This run uses the IHP SG13G2 PDK with a modified .lib file. The gates' delay, capacitance and power values were changed, so the results differ from those of the original IHP SG13G2. The other PDK files (.lef, .gds, wire RC) are unchanged.

### src/rtl/button_evt_pkg.sv
// Shared encodings for the push-button event controller: event types,
// per-button FSM states and the hold-counter width helper.
package button_evt_pkg;

    localparam int EVT_TYPE_W = 2;
    localparam int NUM_EVT    = 4;

    typedef enum logic [EVT_TYPE_W-1:0] {
        EVT_PRESS   = 2'd0,
        EVT_RELEASE = 2'd1,
        EVT_LONG    = 2'd2,
        EVT_REPEAT  = 2'd3
    } evt_type_e;

    typedef enum logic [1:0] {
        ST_IDLE = 2'd0,
        ST_HOLD = 2'd1,
        ST_RPT  = 2'd2,
        ST_LOCK = 2'd3
    } btn_state_e;

    // Hold counter must reach the larger of the two periods minus one.
    function automatic int cnt_width(input int long_cycles, input int repeat_cycles);
        int max_v;
        max_v = (long_cycles > repeat_cycles) ? long_cycles : repeat_cycles;
        return ($clog2(max_v) < 1) ? 1 : $clog2(max_v);
    endfunction

endpackage

### src/rtl/button_event_fsm.sv
// Per-button hold timer: turns one normalised pressed level into one-cycle
// PRESS / RELEASE / LONG / REPEAT post strobes (indexed by evt_type_e).
module button_event_fsm
    import button_evt_pkg::*;
#(
    parameter int LONG_CYCLES   = 50000000,
    parameter int REPEAT_CYCLES = 10000000
) (
    input  logic               clk,
    input  logic               rst_n,
    input  logic               pressed,
    output logic [NUM_EVT-1:0] post
);

    localparam int             CW          = cnt_width(LONG_CYCLES, REPEAT_CYCLES);
    localparam logic [CW-1:0]  LONG_LAST   = CW'(LONG_CYCLES - 1);
    localparam logic [CW-1:0]  REPEAT_LAST = CW'(REPEAT_CYCLES - 1);

    btn_state_e    state_r;
    btn_state_e    state_nxt_s;
    logic [CW-1:0] cnt_r;
    logic [CW-1:0] cnt_nxt_s;
    logic          first_r;

    // State, counter and "first cycle after reset" flag registers.
    always_ff @(posedge clk) begin
        if (!rst_n) begin
            state_r <= ST_IDLE;
            cnt_r   <= {CW{1'b0}};
            first_r <= 1'b1;
        end else begin
            state_r <= state_nxt_s;
            cnt_r   <= cnt_nxt_s;
            first_r <= 1'b0;
        end
    end

    // Next-state, counter and post strobes; counter clears on every transition.
    always_comb begin
        state_nxt_s = state_r;
        cnt_nxt_s   = cnt_r;
        post        = {NUM_EVT{1'b0}};
        case (state_r)
            ST_IDLE: begin
                cnt_nxt_s = {CW{1'b0}};
                if (pressed) begin
                    if (first_r) begin
                        // Key held through reset: swallow this whole hold.
                        state_nxt_s = ST_LOCK;
                    end else begin
                        state_nxt_s     = ST_HOLD;
                        post[EVT_PRESS] = 1'b1;
                    end
                end else begin
                    state_nxt_s = ST_IDLE;
                end
            end
            ST_HOLD: begin
                if (!pressed) begin
                    state_nxt_s       = ST_IDLE;
                    cnt_nxt_s         = {CW{1'b0}};
                    post[EVT_RELEASE] = 1'b1;
                end else if (cnt_r == LONG_LAST) begin
                    state_nxt_s    = ST_RPT;
                    cnt_nxt_s      = {CW{1'b0}};
                    post[EVT_LONG] = 1'b1;
                end else begin
                    cnt_nxt_s = cnt_r + CW'(1);
                end
            end
            ST_RPT: begin
                if (!pressed) begin
                    state_nxt_s       = ST_IDLE;
                    cnt_nxt_s         = {CW{1'b0}};
                    post[EVT_RELEASE] = 1'b1;
                end else if (cnt_r == REPEAT_LAST) begin
                    cnt_nxt_s        = {CW{1'b0}};
                    post[EVT_REPEAT] = 1'b1;
                end else begin
                    cnt_nxt_s = cnt_r + CW'(1);
                end
            end
            ST_LOCK: begin
                cnt_nxt_s = {CW{1'b0}};
                if (!pressed) begin
                    state_nxt_s = ST_IDLE;
                end else begin
                    state_nxt_s = ST_LOCK;
                end
            end
            default: begin
                state_nxt_s = ST_IDLE;
                cnt_nxt_s   = {CW{1'b0}};
            end
        endcase
    end

endmodule

### src/rtl/button_event_ctrl.sv
// Push-button event controller: one hold-timer FSM per key, a pending bit per
// (button, type), a round-robin arbiter and a valid/ready event register.
module button_event_ctrl
    import button_evt_pkg::*;
#(
    parameter int NUM_BTN       = 4,
    parameter bit PB_ACTIVE_LOW = 1'b1,
    parameter int LONG_CYCLES   = 50000000,
    parameter int REPEAT_CYCLES = 10000000
) (
    input  logic                  clk,
    input  logic                  rst_n,
    input  logic [NUM_BTN-1:0]    pb_db,
    output logic                  evt_valid,
    input  logic                  evt_ready,
    output logic [2:0]            evt_btn,
    output logic [EVT_TYPE_W-1:0] evt_type,
    output logic [NUM_BTN-1:0]    btn_held,
    output logic                  evt_ovf,
    input  logic                  ovf_clr
);

    logic [NUM_BTN-1:0]              pressed_s;
    logic [NUM_BTN-1:0][NUM_EVT-1:0] post_s;
    logic [NUM_BTN-1:0][NUM_EVT-1:0] pend_r;
    logic [NUM_BTN-1:0][NUM_EVT-1:0] gnt_s;
    logic [NUM_EVT-1:0]              sel_pend_s;
    logic [2:0]                      last_r;
    logic [2:0]                      gnt_btn_s;
    evt_type_e                       gnt_type_s;
    logic                            found_s;
    logic                            load_s;
    logic                            ovf_new_s;

    assign pressed_s = pb_db ^ {NUM_BTN{PB_ACTIVE_LOW}};
    assign load_s    = !evt_valid || evt_ready;

    for (genvar g = 0; g < NUM_BTN; g++) begin : g_fsm
        button_event_fsm #(
            .LONG_CYCLES   (LONG_CYCLES),
            .REPEAT_CYCLES (REPEAT_CYCLES)
        ) u_fsm (
            .clk     (clk),
            .rst_n   (rst_n),
            .pressed (pressed_s[g]),
            .post    (post_s[g])
        );
    end

    // Round-robin button pick: first button with anything pending after last_r.
    always_comb begin
        int idx;
        found_s    = 1'b0;
        gnt_btn_s  = 3'd0;
        sel_pend_s = {NUM_EVT{1'b0}};
        for (int k = 1; k <= NUM_BTN; k++) begin
            idx = int'(last_r) + k;
            if (idx >= NUM_BTN) begin
                idx = idx - NUM_BTN;
            end else begin
                idx = idx;
            end
            if (!found_s && (|pend_r[idx])) begin
                found_s    = 1'b1;
                gnt_btn_s  = 3'(idx);
                sel_pend_s = pend_r[idx];
            end else begin
                found_s = found_s;
            end
        end
    end

    // Type within the chosen button; RELEASE last keeps events causal.
    always_comb begin
        if (sel_pend_s[EVT_PRESS]) begin
            gnt_type_s = EVT_PRESS;
        end else if (sel_pend_s[EVT_LONG]) begin
            gnt_type_s = EVT_LONG;
        end else if (sel_pend_s[EVT_REPEAT]) begin
            gnt_type_s = EVT_REPEAT;
        end else begin
            gnt_type_s = EVT_RELEASE;
        end
    end

    // One-hot mask of the pending bit consumed by this cycle's load.
    always_comb begin
        gnt_s = '0;
        for (int b = 0; b < NUM_BTN; b++) begin
            for (int t = 0; t < NUM_EVT; t++) begin
                gnt_s[b][t] = load_s && found_s && (b == int'(gnt_btn_s)) && (t == int'(gnt_type_s));
            end
        end
    end

    // A post finding its bit still set (and not granted now) is coalesced.
    assign ovf_new_s = |(pend_r & ~gnt_s & post_s);

    // Pending store, output register, sticky overflow and held levels.
    always_ff @(posedge clk) begin
        if (!rst_n) begin
            pend_r    <= '0;
            last_r    <= 3'd0;
            evt_valid <= 1'b0;
            evt_btn   <= 3'd0;
            evt_type  <= EVT_PRESS;
            btn_held  <= {NUM_BTN{1'b0}};
            evt_ovf   <= 1'b0;
        end else begin
            pend_r   <= (pend_r & ~gnt_s) | post_s;
            btn_held <= pressed_s;
            evt_ovf  <= (evt_ovf & ~ovf_clr) | ovf_new_s;
            if (load_s) begin
                evt_valid <= found_s;
                if (found_s) begin
                    evt_btn  <= gnt_btn_s;
                    evt_type <= gnt_type_s;
                    last_r   <= gnt_btn_s;
                end
            end
        end
    end

endmodule

### config.mk
export PLATFORM = ihp-sg13g2
export DESIGN_NAME = button_event_ctrl
export DESIGN_NICKNAME = d
export VERILOG_FILES = /design/src/rtl/button_evt_pkg.sv /design/src/rtl/button_event_fsm.sv /design/src/rtl/button_event_ctrl.sv
export SDC_FILE = /design/constraint.sdc
export NUM_CORES = 1
export LEC_CHECK = 0
export ABC_AREA = 1
export BUFFER_PORTS_ARGS = -buffer_cell sg13g2_buf_4
export CAP_MARGIN = 20
export CORE_MARGIN = 25
export CORE_UTILIZATION = 45
export CTS_BUF_LIST = sg13g2_buf_8
export CTS_CLUSTER_DIAMETER = 150
export DETAILED_ROUTE_END_ITERATION = 8
export LIB_FILES = /design/modified/sg13g2_stdcell_typ_1p20V_25C.lib
export PLACE_DENSITY = 0.63
export SLEW_MARGIN = 20
export SYNTH_ARGS = -nofsm -noshare
export SYNTH_HDL_FRONTEND = slang
export SYNTH_SLANG_ARGS = --single-unit
### constraint.sdc
create_clock -name clk -period 8.74 [get_ports clk]
set_clock_uncertainty 0.15 [all_clocks]
set_input_delay 0.437 -clock clk [delete_from_list [all_inputs] [get_ports clk]]
set_output_delay 0.437 -clock clk [all_outputs]
set_load 0.01 [all_outputs]
### ihp-sg13g2_excerpts/config.mk
# From ihp-sg13g2/config.mk (excerpt)
# The design's config.mk overrides what is set with ?=.
export DONT_USE_CELLS += \
sg13g2_lgcp_1 \
sg13g2_sighold \
sg13g2_slgcp_1 \
sg13g2_dfrbp_2
export IO_PLACER_V ?= Metal2
export IO_PLACER_H ?= Metal3
export CORE_MARGIN ?= 17.5
export PLACE_DENSITY ?= 0.65
export MIN_ROUTING_LAYER    ?= Metal2
export MAX_ROUTING_LAYER    ?= Metal5
### ihp-sg13g2_excerpts/tech.lef
# From ihp-sg13g2/lef/sg13g2_tech.lef (excerpt)
LAYER Metal2
  TYPE ROUTING ;
  DIRECTION VERTICAL ;
  PITCH 0.48 ;
  WIDTH 0.20 ;
END Metal2
LAYER Metal3
  TYPE ROUTING ;
  DIRECTION HORIZONTAL ;
  PITCH 0.42 ;
  WIDTH 0.20 ;
END Metal3
LAYER Metal4
  TYPE ROUTING ;
  DIRECTION VERTICAL ;
  PITCH 0.48 ;
  WIDTH 0.20 ;
END Metal4
LAYER Metal5
  TYPE ROUTING ;
  DIRECTION HORIZONTAL ;
  PITCH 0.42 ;
  WIDTH 0.20 ;
END Metal5
# From ihp-sg13g2/lef/sg13g2_stdcell.lef (excerpt)
SITE CoreSite
  CLASS CORE ;
  SIZE 0.48 BY 3.78 ;
END CoreSite
### ihp-sg13g2_excerpts/setRC.tcl
# From ihp-sg13g2/setRC.tcl (excerpt)
# Resistance in kohm and capacitance in pF, per um of wire. Final timing uses extracted values instead.
set_layer_rc -layer Metal2 -resistance 2.53519E-03 -capacitance 1.69121E-04
set_layer_rc -layer Metal3 -resistance 1.54329E-03 -capacitance 1.82832E-04
set_layer_rc -layer Metal4 -resistance 6.31424E-04 -capacitance 1.66454E-04
set_layer_rc -layer Metal5 -resistance 6.84051E-04 -capacitance 8.57431E-05
set_wire_rc -signal -resistance 2.07259E-03 -capacitance 1.73072E-04
set_wire_rc -clock -resistance 2.48603E-03 -capacitance 1.44812E-04
### ihp-sg13g2_excerpts/modified/cells.lib
/* modified .lib (not the original values) */
/* An excerpt, not the whole library; the values are the modified ones that the flow read. It holds,
   for a selection of cell families, the type with the most instances after synthesis of run 1. It
   also covers part of the worst setup path after synthesis of run 1. Some of that path's arcs have
   their delay table, with only the index points near the path's slews and loads. Further tables are
   examples, with their first few index points only. Everything else is left out. */
/* /design/modified/sg13g2_stdcell_typ_1p20V_25C.lib (modified) */
library (sg13g2_stdcell_typ_1p20V_25C) {
  delay_model : table_lookup;
  capacitive_load_unit (1,pf);
  leakage_power_unit : "1pW";
  time_unit : "1ns";
  voltage_unit : "1V";
  nom_voltage : 1.2;
  power_lut_template (POWER_7x7ds1) {
    variable_1 : input_transition_time;
    variable_2 : total_output_net_capacitance;
  }
  lu_table_template (TIMING_DELAY_7x7ds1) {
    variable_1 : input_net_transition;
    variable_2 : total_output_net_capacitance;
  }
  power_lut_template (passive_POWER_7x1ds1) {
    variable_1 : input_transition_time;
  }
  cell (sg13g2_a21oi_1) {
    area : 9.072;
    cell_leakage_power : 103.029;
    pin (Y) {
      direction : "output";
      function : "!((A1*A2)+B1)";
      timing () {
        related_pin : "A1";
        timing_sense : negative_unate;
        timing_type : combinational;
        cell_fall (TIMING_DELAY_7x7ds1) {
          index_1 ("0.0966, 0.174, 0.3294");
          index_2 ("0.001, 0.0234");
          values ( \
            "0.063142, 0.162184", \
            "0.079917, 0.196177", \
            "0.103155, 0.250012" \
          );
        }
      }
      internal_power () {
        related_pin : "B1";
        rise_power (POWER_7x7ds1) {
          index_1 ("0.0186, 0.0966, 0.174");
          index_2 ("0.001, 0.0234, 0.039");
          values ( \
            "0.00209454, 0.00251245, 0.00247389", \
            "0.00203902, 0.00228001, 0.00232487", \
            "0.00218285, 0.00220851, 0.00226409" \
          );
        }
      }
    }
    pin (A1) {
      direction : "input";
      capacitance : 0.00379754;
    }
    pin (A2) {
      direction : "input";
      capacitance : 0.00384236;
    }
    pin (B1) {
      direction : "input";
      capacitance : 0.00362665;
    }
  }
  cell (sg13g2_and2_1) {
    area : 9.072;
    cell_leakage_power : 103.208;
    pin (X) {
      direction : "output";
      function : "(A*B)";
      timing () {
        related_pin : "A";
        timing_sense : positive_unate;
        timing_type : combinational;
        cell_rise (TIMING_DELAY_7x7ds1) {
          index_1 ("0.0186, 0.0966");
          index_2 ("0.001, 0.0234, 0.039");
          values ( \
            "0.0835348, 0.170203, 0.225269", \
            "0.124094, 0.211989, 0.266959" \
          );
        }
      }
    }
    pin (A) {
      direction : "input";
      capacitance : 0.00272054;
    }
    pin (B) {
      direction : "input";
      capacitance : 0.00271365;
    }
  }
  cell (sg13g2_buf_1) {
    area : 7.2576;
    cell_leakage_power : 124.658;
    pin (X) {
      direction : "output";
      function : "A";
      timing () {
        related_pin : "A";
        timing_sense : positive_unate;
        timing_type : combinational;
        cell_rise (TIMING_DELAY_7x7ds1) {
          index_1 ("0.0186, 0.0966");
          index_2 ("0.001, 0.0234");
          values ( \
            "0.0596411, 0.138378", \
            "0.0995692, 0.179074" \
          );
        }
      }
    }
    pin (A) {
      direction : "input";
      capacitance : 0.00201442;
    }
  }
  cell (sg13g2_dfrbpq_1) {
    area : 48.9888;
    cell_leakage_power : 500.306;
    pin (Q) {
      direction : "output";
      function : "IQ";
      timing () {
        related_pin : "CLK";
        timing_sense : non_unate;
        timing_type : rising_edge;
        cell_rise (TIMING_DELAY_7x7ds1) {
          index_1 ("0.0186, 0.0966");
          index_2 ("0.001, 0.0234, 0.039");
          values ( \
            "0.154749, 0.21934, 0.262223", \
            "0.191944, 0.257105, 0.300103" \
          );
        }
      }
    }
    pin (CLK) {
      direction : "input";
      capacitance : 0.00243732;
      internal_power () {
        rise_power (passive_POWER_7x1ds1) {
          index_1 ("0.0186, 0.0966, 0.174");
          values ( \
            "0.0127038, 0.0122596, 0.0122899" \
          );
        }
      }
    }
    pin (D) {
      direction : "input";
      capacitance : 0.00124927;
    }
    pin (RESET_B) {
      direction : "input";
      capacitance : 0.00447626;
    }
    ff (IQ,IQN) {
      clear : "RESET_B'";
      clocked_on : "CLK";
      next_state : "D";
    }
  }
  cell (sg13g2_inv_1) {
    area : 5.4432;
    cell_leakage_power : 47.2524;
    pin (Y) {
      direction : "output";
      function : "!(A)";
      internal_power () {
        related_pin : "A";
        rise_power (POWER_7x7ds1) {
          index_1 ("0.0186, 0.0966");
          index_2 ("0.001, 0.0234, 0.039");
          values ( \
            "0.00141208, 0.00181585, 0.0018103", \
            "0.00141167, 0.00159109, 0.00166238" \
          );
        }
      }
    }
    pin (A) {
      direction : "input";
      capacitance : 0.00329757;
    }
  }
  cell (sg13g2_inv_2) {
    area : 7.2576;
    pin (Y) {
      direction : "output";
      function : "!(A)";
      timing () {
        related_pin : "A";
        timing_sense : negative_unate;
        timing_type : combinational;
        cell_fall (TIMING_DELAY_7x7ds1) {
          index_1 ("0.0966, 0.174");
          index_2 ("0.001, 0.0468");
          values ( \
            "0.0485897, 0.166494", \
            "0.0610063, 0.21469" \
          );
        }
      }
    }
    pin (A) {
      direction : "input";
      capacitance : 0.00652611;
    }
  }
  cell (sg13g2_nand2_1) {
    area : 7.2576;
    cell_leakage_power : 51.1847;
    pin (Y) {
      direction : "output";
      function : "!(A*B)";
    }
    pin (A) {
      direction : "input";
      capacitance : 0.00256848;
    }
    pin (B) {
      direction : "input";
      capacitance : 0.00265053;
    }
  }
  cell (sg13g2_nand2_2) {
    area : 10.8864;
    pin (Y) {
      direction : "output";
      function : "!(A*B)";
      timing () {
        related_pin : "A";
        timing_sense : negative_unate;
        timing_type : combinational;
        cell_fall (TIMING_DELAY_7x7ds1) {
          index_1 ("0.0186, 0.0966, 0.174");
          index_2 ("0.001, 0.0468");
          values ( \
            "0.0408057, 0.188876", \
            "0.0715364, 0.249731", \
            "0.0888753, 0.302589" \
          );
        }
      }
    }
    pin (A) {
      direction : "input";
      capacitance : 0.00497654;
    }
    pin (B) {
      direction : "input";
      capacitance : 0.00508469;
    }
  }
  cell (sg13g2_nor2_1) {
    area : 7.2576;
    cell_leakage_power : 89.5574;
    pin (Y) {
      direction : "output";
      function : "!(A+B)";
      timing () {
        related_pin : "B";
        timing_sense : negative_unate;
        timing_type : combinational;
        cell_rise (TIMING_DELAY_7x7ds1) {
          index_1 ("0.0186, 0.0966, 0.174");
          index_2 ("0.001, 0.0234, 0.039");
          values ( \
            "0.0623809, 0.295476, 0.45404", \
            "0.10264, 0.357611, 0.516351", \
            "0.124387, 0.41615, 0.577155" \
          );
        }
      }
    }
    pin (A) {
      direction : "input";
      capacitance : 0.00282783;
    }
    pin (B) {
      direction : "input";
      capacitance : 0.00271473;
    }
  }
  cell (sg13g2_nor2_2) {
    area : 10.8864;
    pin (Y) {
      direction : "output";
      function : "!(A+B)";
      timing () {
        related_pin : "B";
        timing_sense : negative_unate;
        timing_type : combinational;
        cell_rise (TIMING_DELAY_7x7ds1) {
          index_1 ("0.0186, 0.0966, 0.174, 0.3294");
          index_2 ("0.001, 0.0234");
          values ( \
            "0.0546672, 0.174798", \
            "0.0907894, 0.234506", \
            "0.109377, 0.284439", \
            "0.135155, 0.360795" \
          );
        }
      }
    }
    pin (A) {
      direction : "input";
      capacitance : 0.00539709;
    }
    pin (B) {
      direction : "input";
      capacitance : 0.00521202;
    }
  }
  cell (sg13g2_nor2b_2) {
    area : 12.7008;
    pin (Y) {
      direction : "output";
      function : "!(A+!B_N)";
      timing () {
        related_pin : "A";
        timing_sense : negative_unate;
        timing_type : combinational;
        cell_rise (TIMING_DELAY_7x7ds1) {
          index_1 ("0.0186, 0.0966, 0.174");
          index_2 ("0.001, 0.0468, 0.078");
          values ( \
            "0.0540705, 0.293776, 0.452482", \
            "0.0902973, 0.355948, 0.5149", \
            "0.108598, 0.415047, 0.576266" \
          );
        }
      }
    }
    pin (A) {
      direction : "input";
      capacitance : 0.00527463;
    }
    pin (B_N) {
      direction : "input";
      capacitance : 0.00249284;
    }
  }
  cell (sg13g2_o21ai_1) {
    area : 9.072;
    cell_leakage_power : 74.7176;
    pin (Y) {
      direction : "output";
      function : "!((A1+A2)*B1)";
      timing () {
        related_pin : "A1";
        timing_sense : negative_unate;
        timing_type : combinational;
        cell_rise (TIMING_DELAY_7x7ds1) {
          index_1 ("0.0186, 0.0966, 0.174");
          index_2 ("0.001, 0.0234, 0.039");
          values ( \
            "0.0728572, 0.243753, 0.360773", \
            "0.10393, 0.279075, 0.396402", \
            "0.124134, 0.309304, 0.427061" \
          );
        }
      }
    }
    pin (A1) {
      direction : "input";
      capacitance : 0.00354013;
    }
    pin (A2) {
      direction : "input";
      capacitance : 0.00350763;
    }
    pin (B1) {
      direction : "input";
      capacitance : 0.00337011;
    }
  }
  cell (sg13g2_or3_1) {
    area : 12.7008;
    cell_leakage_power : 99.9769;
    pin (X) {
      direction : "output";
      function : "(A+B+C)";
      timing () {
        related_pin : "A";
        timing_sense : positive_unate;
        timing_type : combinational;
        cell_rise (TIMING_DELAY_7x7ds1) {
          index_1 ("0.0186, 0.0966");
          index_2 ("0.001, 0.0234");
          values ( \
            "0.0703665, 0.144095", \
            "0.114932, 0.18909" \
          );
        }
      }
    }
    pin (A) {
      direction : "input";
      capacitance : 0.002698;
    }
    pin (B) {
      direction : "input";
      capacitance : 0.00262874;
    }
    pin (C) {
      direction : "input";
      capacitance : 0.0024992;
    }
  }
  cell (sg13g2_tiehi) {
    area : 7.2576;
    cell_leakage_power : 72.5826;
    pin (L_HI) {
      direction : "output";
      function : "1";
    }
  }
  cell (sg13g2_xnor2_1) {
    area : 14.5152;
    cell_leakage_power : 142.18;
    pin (Y) {
      direction : "output";
      function : "!(A^B)";
      timing () {
        related_pin : "A";
        timing_sense : non_unate;
        timing_type : combinational;
        cell_rise (TIMING_DELAY_7x7ds1) {
          index_1 ("0.0186, 0.0966, 0.174");
          index_2 ("0.001, 0.0234");
          values ( \
            "0.0511323, 0.17523", \
            "0.0770215, 0.205468", \
            "0.0931044, 0.231585" \
          );
        }
      }
    }
    pin (A) {
      direction : "input";
      capacitance : 0.0075332;
    }
    pin (B) {
      direction : "input";
      capacitance : 0.00681834;
    }
  }
}
Results with the modified .lib:
**Yosys cells after proc, flatten, opt, wreduce, memory -nomap -nowiden**

Index checks and enable logic that the tools add are counted.

- Flip-flop bits (word level): 140
- Input port bits: 8
- Output and inout port bits: 11
- Word-level logic and storage cells: 251

- $add $sub $neg: 12
- Order comparisons: 8
- Eq/ne operators: 34
- Muxes and demuxes: 118
- Bitwise logic cells: 8
- Reductions and logical operators: 53

Operators by type and width:

| cell | number |
|---|---|
| $mux W26 | 16 |
| $pmux W26 S3 | 4 |
| $lt A32 B4 Y1 const B | 4 |
| $mux W32 | 4 |
| $add A26 B1 Y26 const B | 4 |
| $eq A26 B24 Y1 const B | 4 |
| $eq A26 B26 Y1 const B | 4 |
| $mux W2 | 24 |
| $mux W4 | 12 |
| $mux W1 | 46 |
| $and A16 B16 Y16 | 2 |
| $bmux W4 S2 | 4 |
| $pmux W2 S4 | 4 |
| $logic_and A1 B1 Y1 | 24 |
| $sub A4 B3 Y5 const B | 4 |
| $eq A2 B2 Y1 const B | 8 |
| $ge A4 B3 Y1 const B | 4 |
| $not A16 Y16 | 1 |
| $or A16 B16 Y16 | 1 |
| $reduce_or A16 Y1 | 1 |
| $reduce_or A2 Y1 | 8 |
| $reduce_or A4 Y1 | 4 |
| $mux W3 | 4 |
| $ne A3 B2 Y1 const B | 4 |
| 18 further kinds | 38 |

**Depth between registers and ports, before layout**

Gate-level depths: netlist of run 1.

- Depth in word-level cells: 27
- Depth in mapped cells: 21

**Modules after synthesis**

Synthesis of run 1 repeated with hierarchy kept, for this count alone.

- Cell total of the unflattened synthesis: 1061
- Area total of the unflattened synthesis: 14674.8 µm²

Modules (own cells, without submodules):

| module | instances | cells an instance | area each (µm²) |
|---|---|---|---|
| button_event_fsm (g_fsm[0].u_fsm ...) | 2 | 177 | 2658.1 |
| button_event_ctrl | 1 | 336 | 3995.2 |
| button_event_fsm (g_fsm[3].u_fsm) | 1 | 189 | 2690.8 |
| button_event_fsm (g_fsm[1].u_fsm) | 1 | 182 | 2672.6 |

**Worst setup path after synthesis of run 1**

OpenSTA, ideal clock, no wires.

- Path type: register to register
- From: reg g_fsm[3].u_fsm.cnt_r[0]
- To: reg g_fsm[3].u_fsm.cnt_r[24]
- Library setup time: 0.125 ns
- Arrival: 2.878 ns
- Required time: 8.465 ns
- Path slack: 5.587 ns
- Stages on the path, launching flop included: 20
- Path buffers: 0
- Clock period less this slack: 3.153 ns
- Cells stage by stage: dfrbpq_1 nand2_2 nor2b_2 nand2_2 nor2b_2 nand2_2 nor2_1 nand2_2 nor2_2 nand2_2 nor2b_2 nand2_2 nor2_2 nand3_1 nor2_2 inv_2 nor2_2 nand3_1 nor2_1 a21oi_1

- Word-level cells in the longest chain between the ends: 4
- Elaborated cells on any way between the ends: 8

RTL lines:

| what | RTL line | source |
|---|---|---|
| from (decl) | button_event_fsm.sv:21 | `logic [CW-1:0] cnt_r;` |
| from (signal assigned) | button_event_fsm.sv:29 | `cnt_r <= {CW{1'b0}};` |
| from (signal assigned) | button_event_fsm.sv:33 | `cnt_r <= cnt_nxt_s;` |
| $add A26 B1 Y26, or another cell as far along | button_event_fsm.sv:68, button_event_fsm.sv:80 |  |
| $mux W26 (on tied branches) | button_event_fsm.sv:63, button_event_fsm.sv:76 |  |
| $mux W26 (on tied branches) | button_event_fsm.sv:59, button_event_fsm.sv:72 |  |
| $pmux W26 S3 (*) | button_event_fsm.sv:43 | `case (state_r)` |

Every way passes the cells marked *; elsewhere a longest branch is shown, timed or not.
A chain may end at the register's enable or synchronous reset.

**Worst setup path in the final report of run 1**

- From: reg last_r[0]
- To: reg evt_ovf

- Word-level cells in the longest chain between the ends: 27
- Elaborated cells on any way between the ends: 87

RTL lines:

| what | RTL line | source |
|---|---|---|
| from (decl) | button_event_ctrl.sv:28 | `logic [2:0] last_r;` |
| from (signal assigned) | button_event_ctrl.sv:118 | `last_r <= gnt_btn_s;` |
| $add A3 B1 Y4 | button_event_ctrl.sv:57 | `idx = int'(last_r) + k;` |
| $sub A4 B3 Y5 or $ge A4 B3 Y1 (tied branches) | button_event_ctrl.sv:59, button_event_ctrl.sv:58 |  |
| $mux W32 | button_event_ctrl.sv:58 | `if (idx >= NUM_BTN) begin` |
| $bmux W4 S2 | button_event_ctrl.sv:63, button_event_ctrl.sv:66 |  |
| $mux W4 (not written as such) (2 in a row) | button_event_ctrl.sv:63, button_event_ctrl.sv:66 |  |
| $reduce_or A4 Y1 | button_event_ctrl.sv:63 | `if (!found_s && (\|pend_r[idx])) begin` |
| $mux W1 | button_event_ctrl.sv:63 |  |
| $logic_not A1 Y1 | button_event_ctrl.sv:63 |  |
| (+9 left out) | - |  |
| $mux W2 | button_event_ctrl.sv:77 | `end else if (sel_pend_s[EVT_LONG]) begin` |
| $mux W2 | button_event_ctrl.sv:75 | `if (sel_pend_s[EVT_PRESS]) begin` |
| $eq A2 B2 Y1, or another cell as far along | button_event_ctrl.sv:91 | `gnt_s[b][t] = load_s && found_s && (b == int'(gnt_btn_s)) && (t == int'(gnt_type_s));` |
| $logic_and A1 B1 Y1 | button_event_ctrl.sv:91 |  |
| $not A16 Y16 (*) | button_event_ctrl.sv:97 | `assign ovf_new_s = \|(pend_r & ~gnt_s & post_s);` |
| $and A16 B16 Y16 (*) (2 in a row) | button_event_ctrl.sv:97 |  |
| $reduce_or A16 Y1 (*) | button_event_ctrl.sv:97 |  |
| $or A1 B1 Y1 (*) | button_event_ctrl.sv:112 | `evt_ovf <= (evt_ovf & ~ovf_clr) \| ovf_new_s;` |
| to (signal assigned) | button_event_ctrl.sv:112 |  |
| to (decl) | button_event_ctrl.sv:19 | `output logic evt_ovf,` |

Every way passes the cells marked *; elsewhere a longest branch is shown, timed or not. The select of a mux whose other input is x is not followed.

**Cells and area after synthesis of run 1, for the excerpt's cell types**

Cells by type:

| cell | number | area (µm²) |
|---|---|---|
| inv_1 | 208 | 1132.2 |
| nand2_1 | 154 | 1117.7 |
| nor2_1 | 147 | 1066.9 |
| dfrbpq_1 | 140 | 6858.4 |
| a21oi_1 | 124 | 1124.9 |
| o21ai_1 | 58 | 526.2 |
| buf_1 | 28 | 203.2 |
| nand2_2 | 14 | 152.4 |
| nor2_2 | 13 | 141.5 |
| nor2b_2 | 10 | 127.0 |
| and2_1 | 8 | 72.6 |
| xnor2_1 | 6 | 87.1 |
| or3_1 | 2 | 25.4 |
| inv_2 | 1 | 7.3 |
| tiehi | 1 | 7.3 |
| other types (19) | 178 | 1794.2 |
| all cells | 1092 | 14444.2 |

**Cell delays on the worst setup path before layout of run 1**

OpenSTA, ideal clock, no wires.

- Path type: register to register
- Clock arrival at the launching flip-flop: 0.0000 ns

Arc by arc:

| cell | pins | edge in and out | input slew (ns) | load (pF) | arc delay (ns) | output arrival (ns) |
|---|---|---|---|---|---|---|
| dfrbpq_1 | CLK->Q | rise->rise | 0.0000 | 0.0107 | 0.1737 | 0.1737 |
| nand2_2 | A->Y | rise->fall | 0.0537 | 0.0084 | 0.0806 | 0.2543 |
| nor2b_2 | A->Y | fall->rise | 0.0636 | 0.0106 | 0.1284 | 0.3827 |
| nand2_2 | A->Y | rise->fall | 0.1208 | 0.0084 | 0.1074 | 0.4901 |
| nor2b_2 | A->Y | fall->rise | 0.0801 | 0.0153 | 0.1640 | 0.6541 |
| nand2_2 | A->Y | rise->fall | 0.1572 | 0.0065 | 0.1098 | 0.7639 |
| nor2_1 | B->Y | fall->rise | 0.0808 | 0.0084 | 0.1774 | 0.9413 |
| nand2_2 | A->Y | rise->fall | 0.1697 | 0.0089 | 0.1245 | 1.0658 |
| nor2_2 | B->Y | fall->rise | 0.0933 | 0.0112 | 0.1543 | 1.2200 |
| nand2_2 | A->Y | rise->fall | 0.1323 | 0.0084 | 0.1108 | 1.3308 |
| nor2b_2 | A->Y | fall->rise | 0.0826 | 0.0106 | 0.1387 | 1.4695 |
| nand2_2 | A->Y | rise->fall | 0.1266 | 0.0110 | 0.1200 | 1.5895 |
| nor2_2 | B->Y | fall->rise | 0.0916 | 0.0163 | 0.1854 | 1.7749 |
| nand3_1 | A->Y | rise->fall | 0.1646 | 0.0115 | 0.2362 | 2.0111 |
| nor2_2 | B->Y | fall->rise | 0.2012 | 0.0094 | 0.1827 | 2.1938 |
| inv_2 | A->Y | rise->fall | 0.1522 | 0.0114 | 0.0902 | 2.2841 |
| nor2_2 | B->Y | fall->rise | 0.0645 | 0.0214 | 0.1978 | 2.4819 |
| nand3_1 | A->Y | rise->fall | 0.1926 | 0.0052 | 0.1769 | 2.6588 |
| nor2_1 | B->Y | fall->rise | 0.1399 | 0.0038 | 0.1488 | 2.8076 |
| a21oi_1 | A1->Y | rise->fall | 0.1256 | 0.0013 | 0.0706 | 2.8782 |

- Arrival: 2.8782 ns
- Required time: 8.4649 ns
- Path slack: 5.5866 ns

Results with the modified .lib:
==> results.md, run 1 <==
- Status: finished, violations left
- Failing checks: max-fanout violations
- Crit path DAT: 4.03 ns
- Cell row count: 47
- Leakage power: 1176 nW
- Total congestion overflow: 0
- Synth top area cells: dfrbpq_1 (47%), inv_1 (7.8%), a21oi_1 (7.8%), nand2_1 (7.7%), nor2_1 (7.4%)
- Placed cell count: 1,241
- Metal3 WL post-DR: about 10,000 um
- Maximum vdd drop: 3717 uV
- I/O Buffers: 18
- MaxCap Viol Count: 0
- Clk root buf: buf_8
- Fin cells: ~1,300
- Worst-Margin Slew: 0.6193 ns
- Hold_buf cts: 0
- FMAX: 0.2539 GHz
- Pwr/cell area: around 110 nW/um2
- Post-CTS Setup Bufs: 0
- Critical path class: register to register
- Setup_tns: 0 ns
- Total CTS buffers: 49
- CP Launch Type: register
- Clock slew at the register clock pins of the worst setup and hold paths: approximately 0.030 ns
- Seq/Total Area, Yosys: 47.48%
- H-tree depth: 5
- Min Clock Period, post-route: 3.938 ns
- Inserted Diodes: 0
- Drt via density: 5.364
- Util after Layout: 53.17%
- Top sig layer: Metal4
- Clk Latency, worst-skew pair: 0.36 ns
- Total GRT Usage: 6.401%
- Largest net degree at the start of global routing: 17
- Starting Density: 45.53%
- DIE WIDTH: 229.2 um
- IO Pins: 19
- Tap cells: 0
- Most common cell after layout, fill and taps aside: inv_1
- Hold Path Class: primary input to register
- Max-fanout violation count: 1
- Crit. End Element: register
- Tot Pwr: 1.866 mW
- Placed instance area: 15,650 um2
- Remaining DRCs: 0
- CTS tree: built
- Leading cell types in the layout, fill and taps excluded: inv_1 (220), nand2_1 (154), nor2_1 (147)
- Metal4 routed WL: 631 um
- CTS max path bufs: 3
- Netlist cell types: 34
- Final wirelength: 24,160 um
- Most frequent CP cell: a21oi_1
- Vias in the first global route: 6,963
- Max stage delay on crit path: between 0.5 and 0.6 ns
- Clock sinks: 140
- Max-slew headroom: 75.30%
- Antenna violations before repair: 0
- Drt pass-1 iters: 5
- Post-synthesis average cell area: ~13 um2
- Post-synth top area cell: dfrbpq_1
- Syn Std Cell Area: 14,440 um2
- Synth top area share: 47.48%
- Fin. Hold Viols: 0
- Die H: ~230 um
- Critical-path cell list: buf_1, xnor2_1, buf_1, a21oi_1, a21oi_1, o21ai_1, nor2_1, nand2_1, nor2b_1, nand2_1, a21oi_1, nand3_1, inv_1, a21oi_1, a22oi_1, nand3_1, nor2_1, a21oi_1
- Total core area: 31,720 um2
- Share of layout cells above drive strength 1: 8.449%
- Routed len/inst: approximately 19 um
- Slowest CP cell: nor2b_1
- Cell count after synthesis: between 1,000 and 1,500
- Post-cts gate resize count: 0
- Crit-path max FO: 8
- Crit share post-route: between 40 and 50%
- Yosys reg bits: between 100 and 150
- DIE AREA: 52,510 um2
- Routability congestion estimate: 0.4914
- First-pass GRT wire length: 40,090 um
- Slew Limit Fails: 0
- DRT iter0 DRCs: 294
- Hpwl dp: between 15,000 and 20,000 um
- Wl on Metal2: 13,060 um
- Vias post-DR: 6,984
- Routed Antenna Nets: 0
- P&R area growth vs syn: 16.77%
- CP required: 8.83 ns
- Synth warnings: 1
- Unrepaired setup endpoints after global routing: false
- Post-route cell area: 16,870 um2
- # setup viols final: 0
- NumNets Final: between 1,000 and 1,500
routing by layer:
layer / track usage [%] / vias to the layer above
Metal4: 0.008430 / 0
Metal5: 0 / -
Metal1: - / 3875
Metal3: 10.26 / 126
Metal2: 15.92 / 2983
state kept, by name, indices dropped and copies added, names as in the netlist:
signal	cells
pend_r	16
evt_type	2
evt_ovf	1
g_fsm.u_fsm.first_r	1
g_fsm.u_fsm.state_r	8
last_r	3
g_fsm.u_fsm.cnt_r	104
btn_held	4
evt_valid	1
report_power, final:
| group | internal (mW) | switching [mW] |
|---|---|---|
| clock | 0.306 | 0.199 |
| combinational | 0.0873 | 0.233 |
| sequential | 1.03 | 0.0113 |
worst max-delay path, delay by kind of cell (launching register included):
family	cells	cell delay [ns]
compound gates	7	0.72
xor+xnor	1	0.19
buf+inv	3	0.68
simple gates	7	1.84
flops	1	0.24
synth_stat cells, drive strengths merged:
library cell,number
inv,209
nand2,168
nor2,160
dfrbpq,140
a21oi,124
nor3,58
o21ai,58
nand3,40
buf,31
nand4,26
nor2b,19
nor4,13
and2,8
nand2b,8
a21o,6
a22oi,6
xnor2,6
and3,2
nand3b,2
or3,2
a221oi,1
and4,1
or2,1
or4,1
tiehi,1
xor2,1
kinds of logic after synthesis:
family | Yosys count | synth area share [%]
buffers and inverters | 240 | 9.522
and+or+nand+nor | 509 | 29.73
AOI/OAI and AO/OA | 195 | 12.51
xor gates and xnor gates | 7 | 0.7034
other | 1 | 0.05025
DFF | 140 | 47.48
worst paths after layout:
check | depth (start not counted) | from | to | slack (ns)
max reg2reg | 18 | last_r[0] | evt_ovf | 4.80
min | 3 | rst_n | evt_type[0] | 0.12
max | 18 | last_r[0] | evt_ovf | 4.80
min reg2reg | 1 | g_fsm[3].u_fsm.cnt_r[24] | g_fsm[3].u_fsm.cnt_r[24] | 0.13
cell type report:
type / count / area (um2)
Clock buffer: 49 / 1156
Clock inverter: 12 / 65.32
Fill cell: 1870 / 14860
Inverter: 209 / 1139
Multi-Input combinational cell: 711 / 6203
Sequential cell: 140 / 6858
Tie cell: 140 / 1016
Timing Repair Buffer: 41 / 428.2
metrics by stage:
stage,setup slack (ns),hold WS [ns]
after CTS,4.878,0.1029
after floorplan,5.587,0.1109
after global routing,4.423,0.09238
final,4.802,0.1170
after global placement,5.047,0.1272
after detailed placement,4.923,0.1298
No activity file was read; power rests on OpenSTA's default activity.
==> run 2: changes to the inputs <==
Settings changed: ABC_AREA 1 to 0, PLACE_DENSITY 0.63 to 0.66.
Clock period 8.74 ns to 3.32 ns, I/O delays scaled along.
Results with the modified .lib:
==> run 2 against run 1 <==
Compared with the run above: the flow still finishes with violations (max-fanout violations); global-route usage down 0.82 points; sequential power rose to 2.6 times the previous value; register-to-register slack worse by 4.8 ns; hold slack worse by 0.012 ns; worst setup slack worse by 4.8 ns; count of clock-buffer cells in the layout unchanged; flip-flop and latch count unchanged; critical path depth down 6; area after synthesis about the same; non-clock buffer count up 19; fmax up 20%; design area down 2.6%.
==> results.md, run 2 <==
- Status: finished, violations left
- Failing checks: max-fanout violations
- Post-synthesis average cell area: 16.76 um2
- Post-synth top cells: nor2_1 (146), dfrbpq_1 (140), nand2_1 (68), buf_1 (53), xor2_1 (53)
- Tap cells: 0
- Crit-path max FO: 6
- Crit path DAT: 3.37 ns
- Routed len/inst: 20.35 um
- CP required: 3.40 ns
- CP Launch Type: register
- DIE AREA: between 50,000 and 60,000 um2
- I/O Buffers: 18
- Unrepaired setup endpoints after global routing: true
- Hold Path Class: primary input to register
- Max-slew headroom: 76.42%
- Maximum vdd drop: 2323 uV
- Most common cell in the netlist: nor2_1
- Share of layout cells above drive strength 1: between 9 and 10%
- Synth warnings: 1
- Critical path class: register to register
- Die H: 229.1 um
- Slew Limit Fails: 0
- Worst-Margin Slew: a little under 0.6 ns
- CTS max path bufs: 3
- P&R area growth vs syn: 13.80%
- Synth top area share: 47.52%
- Fin. Hold Viols: 0
- Min Clock Period, post-route: 3.287 ns
- Leading cell types in the layout, fill and taps excluded: nor2_1 (146), dfrbpq_1 (140), tiehi (140)
- DIE WIDTH: around 230 um
- Cell count after synthesis: 861
- Clk Latency, worst-skew pair: 0.36 ns
- Yosys reg bits: 140
- FMAX: 0.3042 GHz
- Inserted Diodes: 0
- Clock slew at the register clock pins of the worst setup and hold paths: 0.03 ns
- Clock sinks: 140
- Largest net degree at the start of global routing: 17
- Crit share post-route: 99.01%
- Biggest register: g_fsm.u_fsm.cnt_r
- H-tree depth: 5
- Drt pass-1 iters: 4
- Most common cell after layout, fill and taps aside: nor2_1
- # setup viols final: 0
- Routability congestion estimate: 0.5056
- Setup WS pre-CTS: -0.01651 ns
- Crit. End Element: register
- Seq/Total Area, Yosys: 47.52%
- Pwr/cell area: 282.2 nW/um2
- Routed Antenna Nets: 0
- Vias in the first global route: 5,953
- Drt via density: 5.601
- Hpwl dp: between 15,000 and 20,000 um
- Fin cells: 1,037
- Post-synth top area cell: dfrbpq_1
- Total core area: 31,050 um2
- Largest regs: g_fsm.u_fsm.cnt_r (104), pend_r (16), g_fsm.u_fsm.state_r (8)
- Max reg flops: ~100
- IO Pins: 19
- Starting Density: 46.49%
- Max-fanout violation count: 1
- Clk root buf: buf_8
- DRT iter0 DRCs: 183
- Leakage power: 1184 nW
- NumNets Final: 1,035
- MaxCap Viol Count: 0
- Remaining DRCs: 0
- Syn Std Cell Area: 14,430 um2
- Total congestion overflow: 0
- Cell row count: 46
- CTS tree: built
- Netlist cell types: 39
- Final worst-path setup slack: 0.03302 ns
- Synth top area cells: dfrbpq_1 (48%), nor2_1 (7.3%), xor2_1 (5.3%), xnor2_1 (4.7%), mux4_1 (4.2%)
- Placed cell count: 964
- Post-synth top flop: dfrbpq_1
- First-pass GRT wire length: between 30,000 and 40,000 um
- Total GRT Usage: between 5 and 6%
- Total CTS buffers: 49
- Final wirelength: ~21,000 um
- Antenna violations before repair: 0
- Vias post-DR: a little under 6,000
## run 2: path summary, 6_finish.rpt
check	from	end	slack, ns	depth (start not counted)
worst max-delay path	last_r[1]	evt_ovf	0.03	12
worst min register to register	evt_type[1]	evt_type[1]	0.17	2
worst max register to register	last_r[1]	evt_ovf	0.03	12
worst min-delay path	evt_ready	evt_valid	0.11	4
## run 2: cell type report
type	instances	area (um2)
clock buffer	49	1156
clock inverter	12	65.32
fill	1738	14620
inverter	31	168.7
multi-input combinational	605	6508
sequential	140	6858
tie	140	1016
timing repair buffer	60	653.2
## run 2: cell families (layout without fill, tap and decap cells)
| group | Yosys count | after routing | synth area share, % |
|---|---|---|---|
| AND/OR/NAND/NOR | 414 | 414 | 25.66 |
| flip-flops | 140 | 140 | 47.52 |
| buffers and inverters | 115 | 152 | 7.392 |
| XOR/XNOR | 100 | 100 | 10.06 |
| AO/OA/AOI/OAI | 74 | 74 | 4.977 |
| multiplexers | 17 | 17 | 4.350 |
| other | 1 | 140 | 0.05028 |
## run 2: stage by stage
stage / total power, mW / hold WS, ns / setup TNS, ns / util [%] / instance area (um2)
2_1_floorplan: 3.226 / 0.1623 / 0 / - / 15440
6_report: 4.636 / 0.1052 / 0 / 52.90 / 16430
4_1_cts: 4.647 / 0.06531 / 0 / 52.70 / 16360
3_3_place_gp: 3.314 / 0.1663 / 0 / 48.50 / 15060
5_1_grt: 4.808 / 0.1298 / -0.1484 / 52.90 / 16430
3_5_place_dp: 3.321 / 0.1651 / -0.01651 / 48.50 / 15060
## run 2: worst max-delay path, cell delays in order, from the launching register on
cell and delay (ns):
dfrbpq_1 0.28, buf_2 0.19, mux4_1 0.32, nor4_2 0.44, and2_1 0.21, o21ai_1 0.10, a221oi_1 0.27, buf_1 0.22
nand3_1 0.20, nand3_1 0.13, nand4_1 0.19, nor4_1 0.36, a21oi_1 0.11
## run 2: metal layers
| layer | global-route usage, % | wire length (um) | vias up |
|---|---|---|---|
| Metal1 | - | - | 3193 |
| Metal2 | 13.26 | 11100 | 2548 |
| Metal3 | 9.384 | 9573 | 67 |
| Metal4 | 0.05046 | 436 | 0 |
| Metal5 | 0 | 0 | - |
## run 2: report_power, final
group          internal [mW]  switching (mW)
Sequential              2.68          0.0339
Clock                  0.806           0.508
Combinational          0.254           0.350
Total                   3.74           0.892
## run 2: repair_timing
action,CTS,global route
hold endpoints to repair,14,0
endpoints found under the setup margin,1,4
gates cloned,0,0
resized for setup,0,1
pin swaps,1,6
hold buffers,5,0
setup buffers,0,7
==> run 3: changes to the inputs <==
Settings changed: SETUP_SLACK_MARGIN set to 0.1.
Results with the modified .lib:
==> run 3 against run 2 <==
Compared with the run above: the flow still finishes with violations (max-fanout violations); worst setup slack better by 0.046 ns; fmax rose by 1.4%; via count rose by 0.19%; design area increased by 0.23%; critical path depth did not move; largest power group unchanged; highest routed layer unchanged.
==> results.md, run 3 (same netlist as run 2, synthesis figures left out) <==
- Tap cells: 0
- Most common cell after layout, fill and taps aside: nor2_1
- Max-fanout violation count: 1
- First-pass GRT wire length: between 30,000 and 40,000 um
- Worst-Margin Slew: 0.5442 ns
- # setup viols final: 0
- Wl on Metal2: 11,230 um
- Slew Limit Fails: 0
- Worst Hold Launch: evt_ready
- Antenna violations before repair: 0
- Tot Pwr: 4.646 mW
- IO Pins: 19
- Worst R2R Setup Slack: 0.08 ns
- DIE WIDTH: ~230 um
- Inserted Diodes: 0
- FMAX: 0.3085 GHz
- DRT iter0 DRCs: 187
- Remaining DRCs: 0
- Register area: roughly 6900 um2
- Total GRT Usage: roughly 5.6%
- Worst hold slack: roughly 0.11 ns
- Maximum vdd drop: approximately 2300 uV
- Cell row count: 46
- Failing checks: max-fanout violations
- Unrepaired setup endpoints after global routing: true
- Metal3 WL post-DR: 9608 um
- Gate power share: a little over an eighth
- Fin. Hold Viols: 0
- Final wirelength: 21,240 um
- Crit-path max FO: 6
- Max reg flops: 104
- Switch share: 19.29%
- Clk root buf: buf_8
- Clock sinks: 140
- Crit path DAT: 3.32 ns
- Vias post-DR: 5,819
- Leakage power: 1182 nW
- Routability congestion estimate: 0.5056
- FILL cells: 1,732
- Largest regs: g_fsm.u_fsm.cnt_r (104), pend_r (16), g_fsm.u_fsm.state_r (8)
- CTS tree: built
- NumNets Final: 1,040
- Clk Latency, worst-skew pair: 0.36 ns
- Sequential power share: 58.5%
- Slowest CP cell: nor4_2
- I/O Buffers: 18
- Vias in the first global route: 5,977
- CTS max path bufs: 3
- Internal power: 3.748 mW
- Post-route cell area: 16,460 um2
- Top sig layer: Metal4
- Metal4 routed WL: 405 um
- Max-slew headroom: slightly below 80%
- Critical path class: register to register
- H-tree depth: 5
- Routed Antenna Nets: 0
- Sw Pwr: 896.0 uW
- MaxCap Viol Count: 0
- Total congestion overflow: 0
- Drt pass-1 iters: 4
- Biggest register: g_fsm.u_fsm.cnt_r
- Largest net degree at the start of global routing: 17
- Drt via density: 5.584
- DIE AREA: 52,480 um2
- Clock network power share: 28.3%
- Routed len/inst: 20.39 um
- Starting Density: a little under half
- Util after Layout: ~53%
- Clock slew at the register clock pins of the worst setup and hold paths: 0.03 ns
- R2R depth: 12
- Share of layout cells above drive strength 1: a little under a tenth
- Hold EP: evt_valid
- Status: finished, violations left
- Total CTS buffers: 49
- Pwr/cell area: between 200 and 300 nW/um2
- Crit. End Element: register
- Reg-to-reg critical path endpoint: evt_ovf
- Leading cell types in the layout, fill and taps excluded: nor2_1 (145), dfrbpq_1 (140), tiehi (140)
- Placed instance area: 15,060 um2
- Min Clock Period, post-route: 3.241 ns
- CP required: between 3 and 4 ns
- Critical-path cell list: buf_2, mux4_1, nor4_2, and2_1, o21ai_1, a221oi_1, buf_1, nand3_1, nand3_1, nand4_1, nor4_1, a21oi_1
- Multi-input combinational cell area: 6512 um2
- R2r startpoint: last_r[1]
- Die H: between 200 and 250 um
- CP Launch Type: register
- Hold Crit Depth: 4
- Crit share post-route: a little over nine tenths
- Hold Path Class: primary input to register
- Total core area: 31,050 um2
- Max stage delay on crit path: between 0.4 and 0.5 ns
- Hpwl dp: 15,840 um
- Most frequent CP cell: nand3_1
- P&R area growth vs syn: 14.07%
==> run 3: critical path, delay by kind of cell (launching register included) <==
| family | cells | cell delay (ns) |
|---|---|---|
| multiplexers | 1 | 0.32 |
| flip-flops | 1 | 0.28 |
| buffers and inverters | 2 | 0.40 |
| AND/OR/NAND/NOR | 6 | 1.53 |
| AO/OA/AOI/OAI | 3 | 0.45 |
==> run 3: power groups by stage <==
stage	sequential [mW]	clock [mW]	combinational, mW
6_report	2.72	1.32	0.613
5_1_grt	2.72	1.43	0.675
4_1_cts	2.72	1.34	0.606
3_5_place_dp	2.74	0	0.579
3_3_place_gp	2.74	0	0.573
2_1_floorplan	2.72	0	0.506
==> run 3: per-layer routing <==
metal | GRT usage (%) | vias to the layer above
Metal1 | - | 3199
Metal2 | 13.43 | 2534
Metal3 | 9.417 | 86
Metal4 | 0.01682 | 0
Metal5 | 0 | -
==> run 3: area by class of cell <==
class | instances | share of cell area (%)
timing repair buffer | 65 | 4.177
clock inverter | 12 | 0.3967
tie | 140 | 6.171
clock buffer | 49 | 7.020
sequential | 140 | 41.66
inverter | 31 | 1.025
multi-input combinational | 605 | 39.55
==> run 3: worst max path at each step <==
| stage | end | slack [ns] | start | depth (start not counted) |
|---|---|---|---|---|
| after CTS | evt_ovf | 0.11 | last_r[1] | 12 |
| after global routing | evt_ovf | -0.13 | last_r[1] | 12 |
| after detailed placement | evt_ovf | -0.02 | last_r[0] | 12 |
| after floorplan | g_fsm[3].u_fsm.cnt_r[25] | 0.37 | g_fsm[3].u_fsm.cnt_r[0] | 14 |
| final | evt_ovf | 0.08 | last_r[1] | 12 |
| after global placement | evt_ovf | 0.10 | last_r[0] | 11 |
==> run 3: through the flow <==
stage / setup WS [ns] / setup TNS [ns] / instances
2_1_floorplan: 0.3676 / 0 / 1000
3_3_place_gp: 0.1005 / 0 / 964
3_5_place_dp: -0.01651 / -0.01651 / 964
4_1_cts: 0.1066 / 0 / 1038
5_1_grt: -0.1253 / -0.1253 / 1042
6_report: 0.07865 / 0 / 1042
==> run 3: timing repair <==
action | in CTS | in global routing
hold buffers | 5 | 0
hold endpoints to repair | 14 | 0
gates cloned | 0 | 0
resized for setup | 1 | 1
setup endpoints to repair | 1 | 12
pin swaps | 4 | 5
setup buffers | 8 | 4
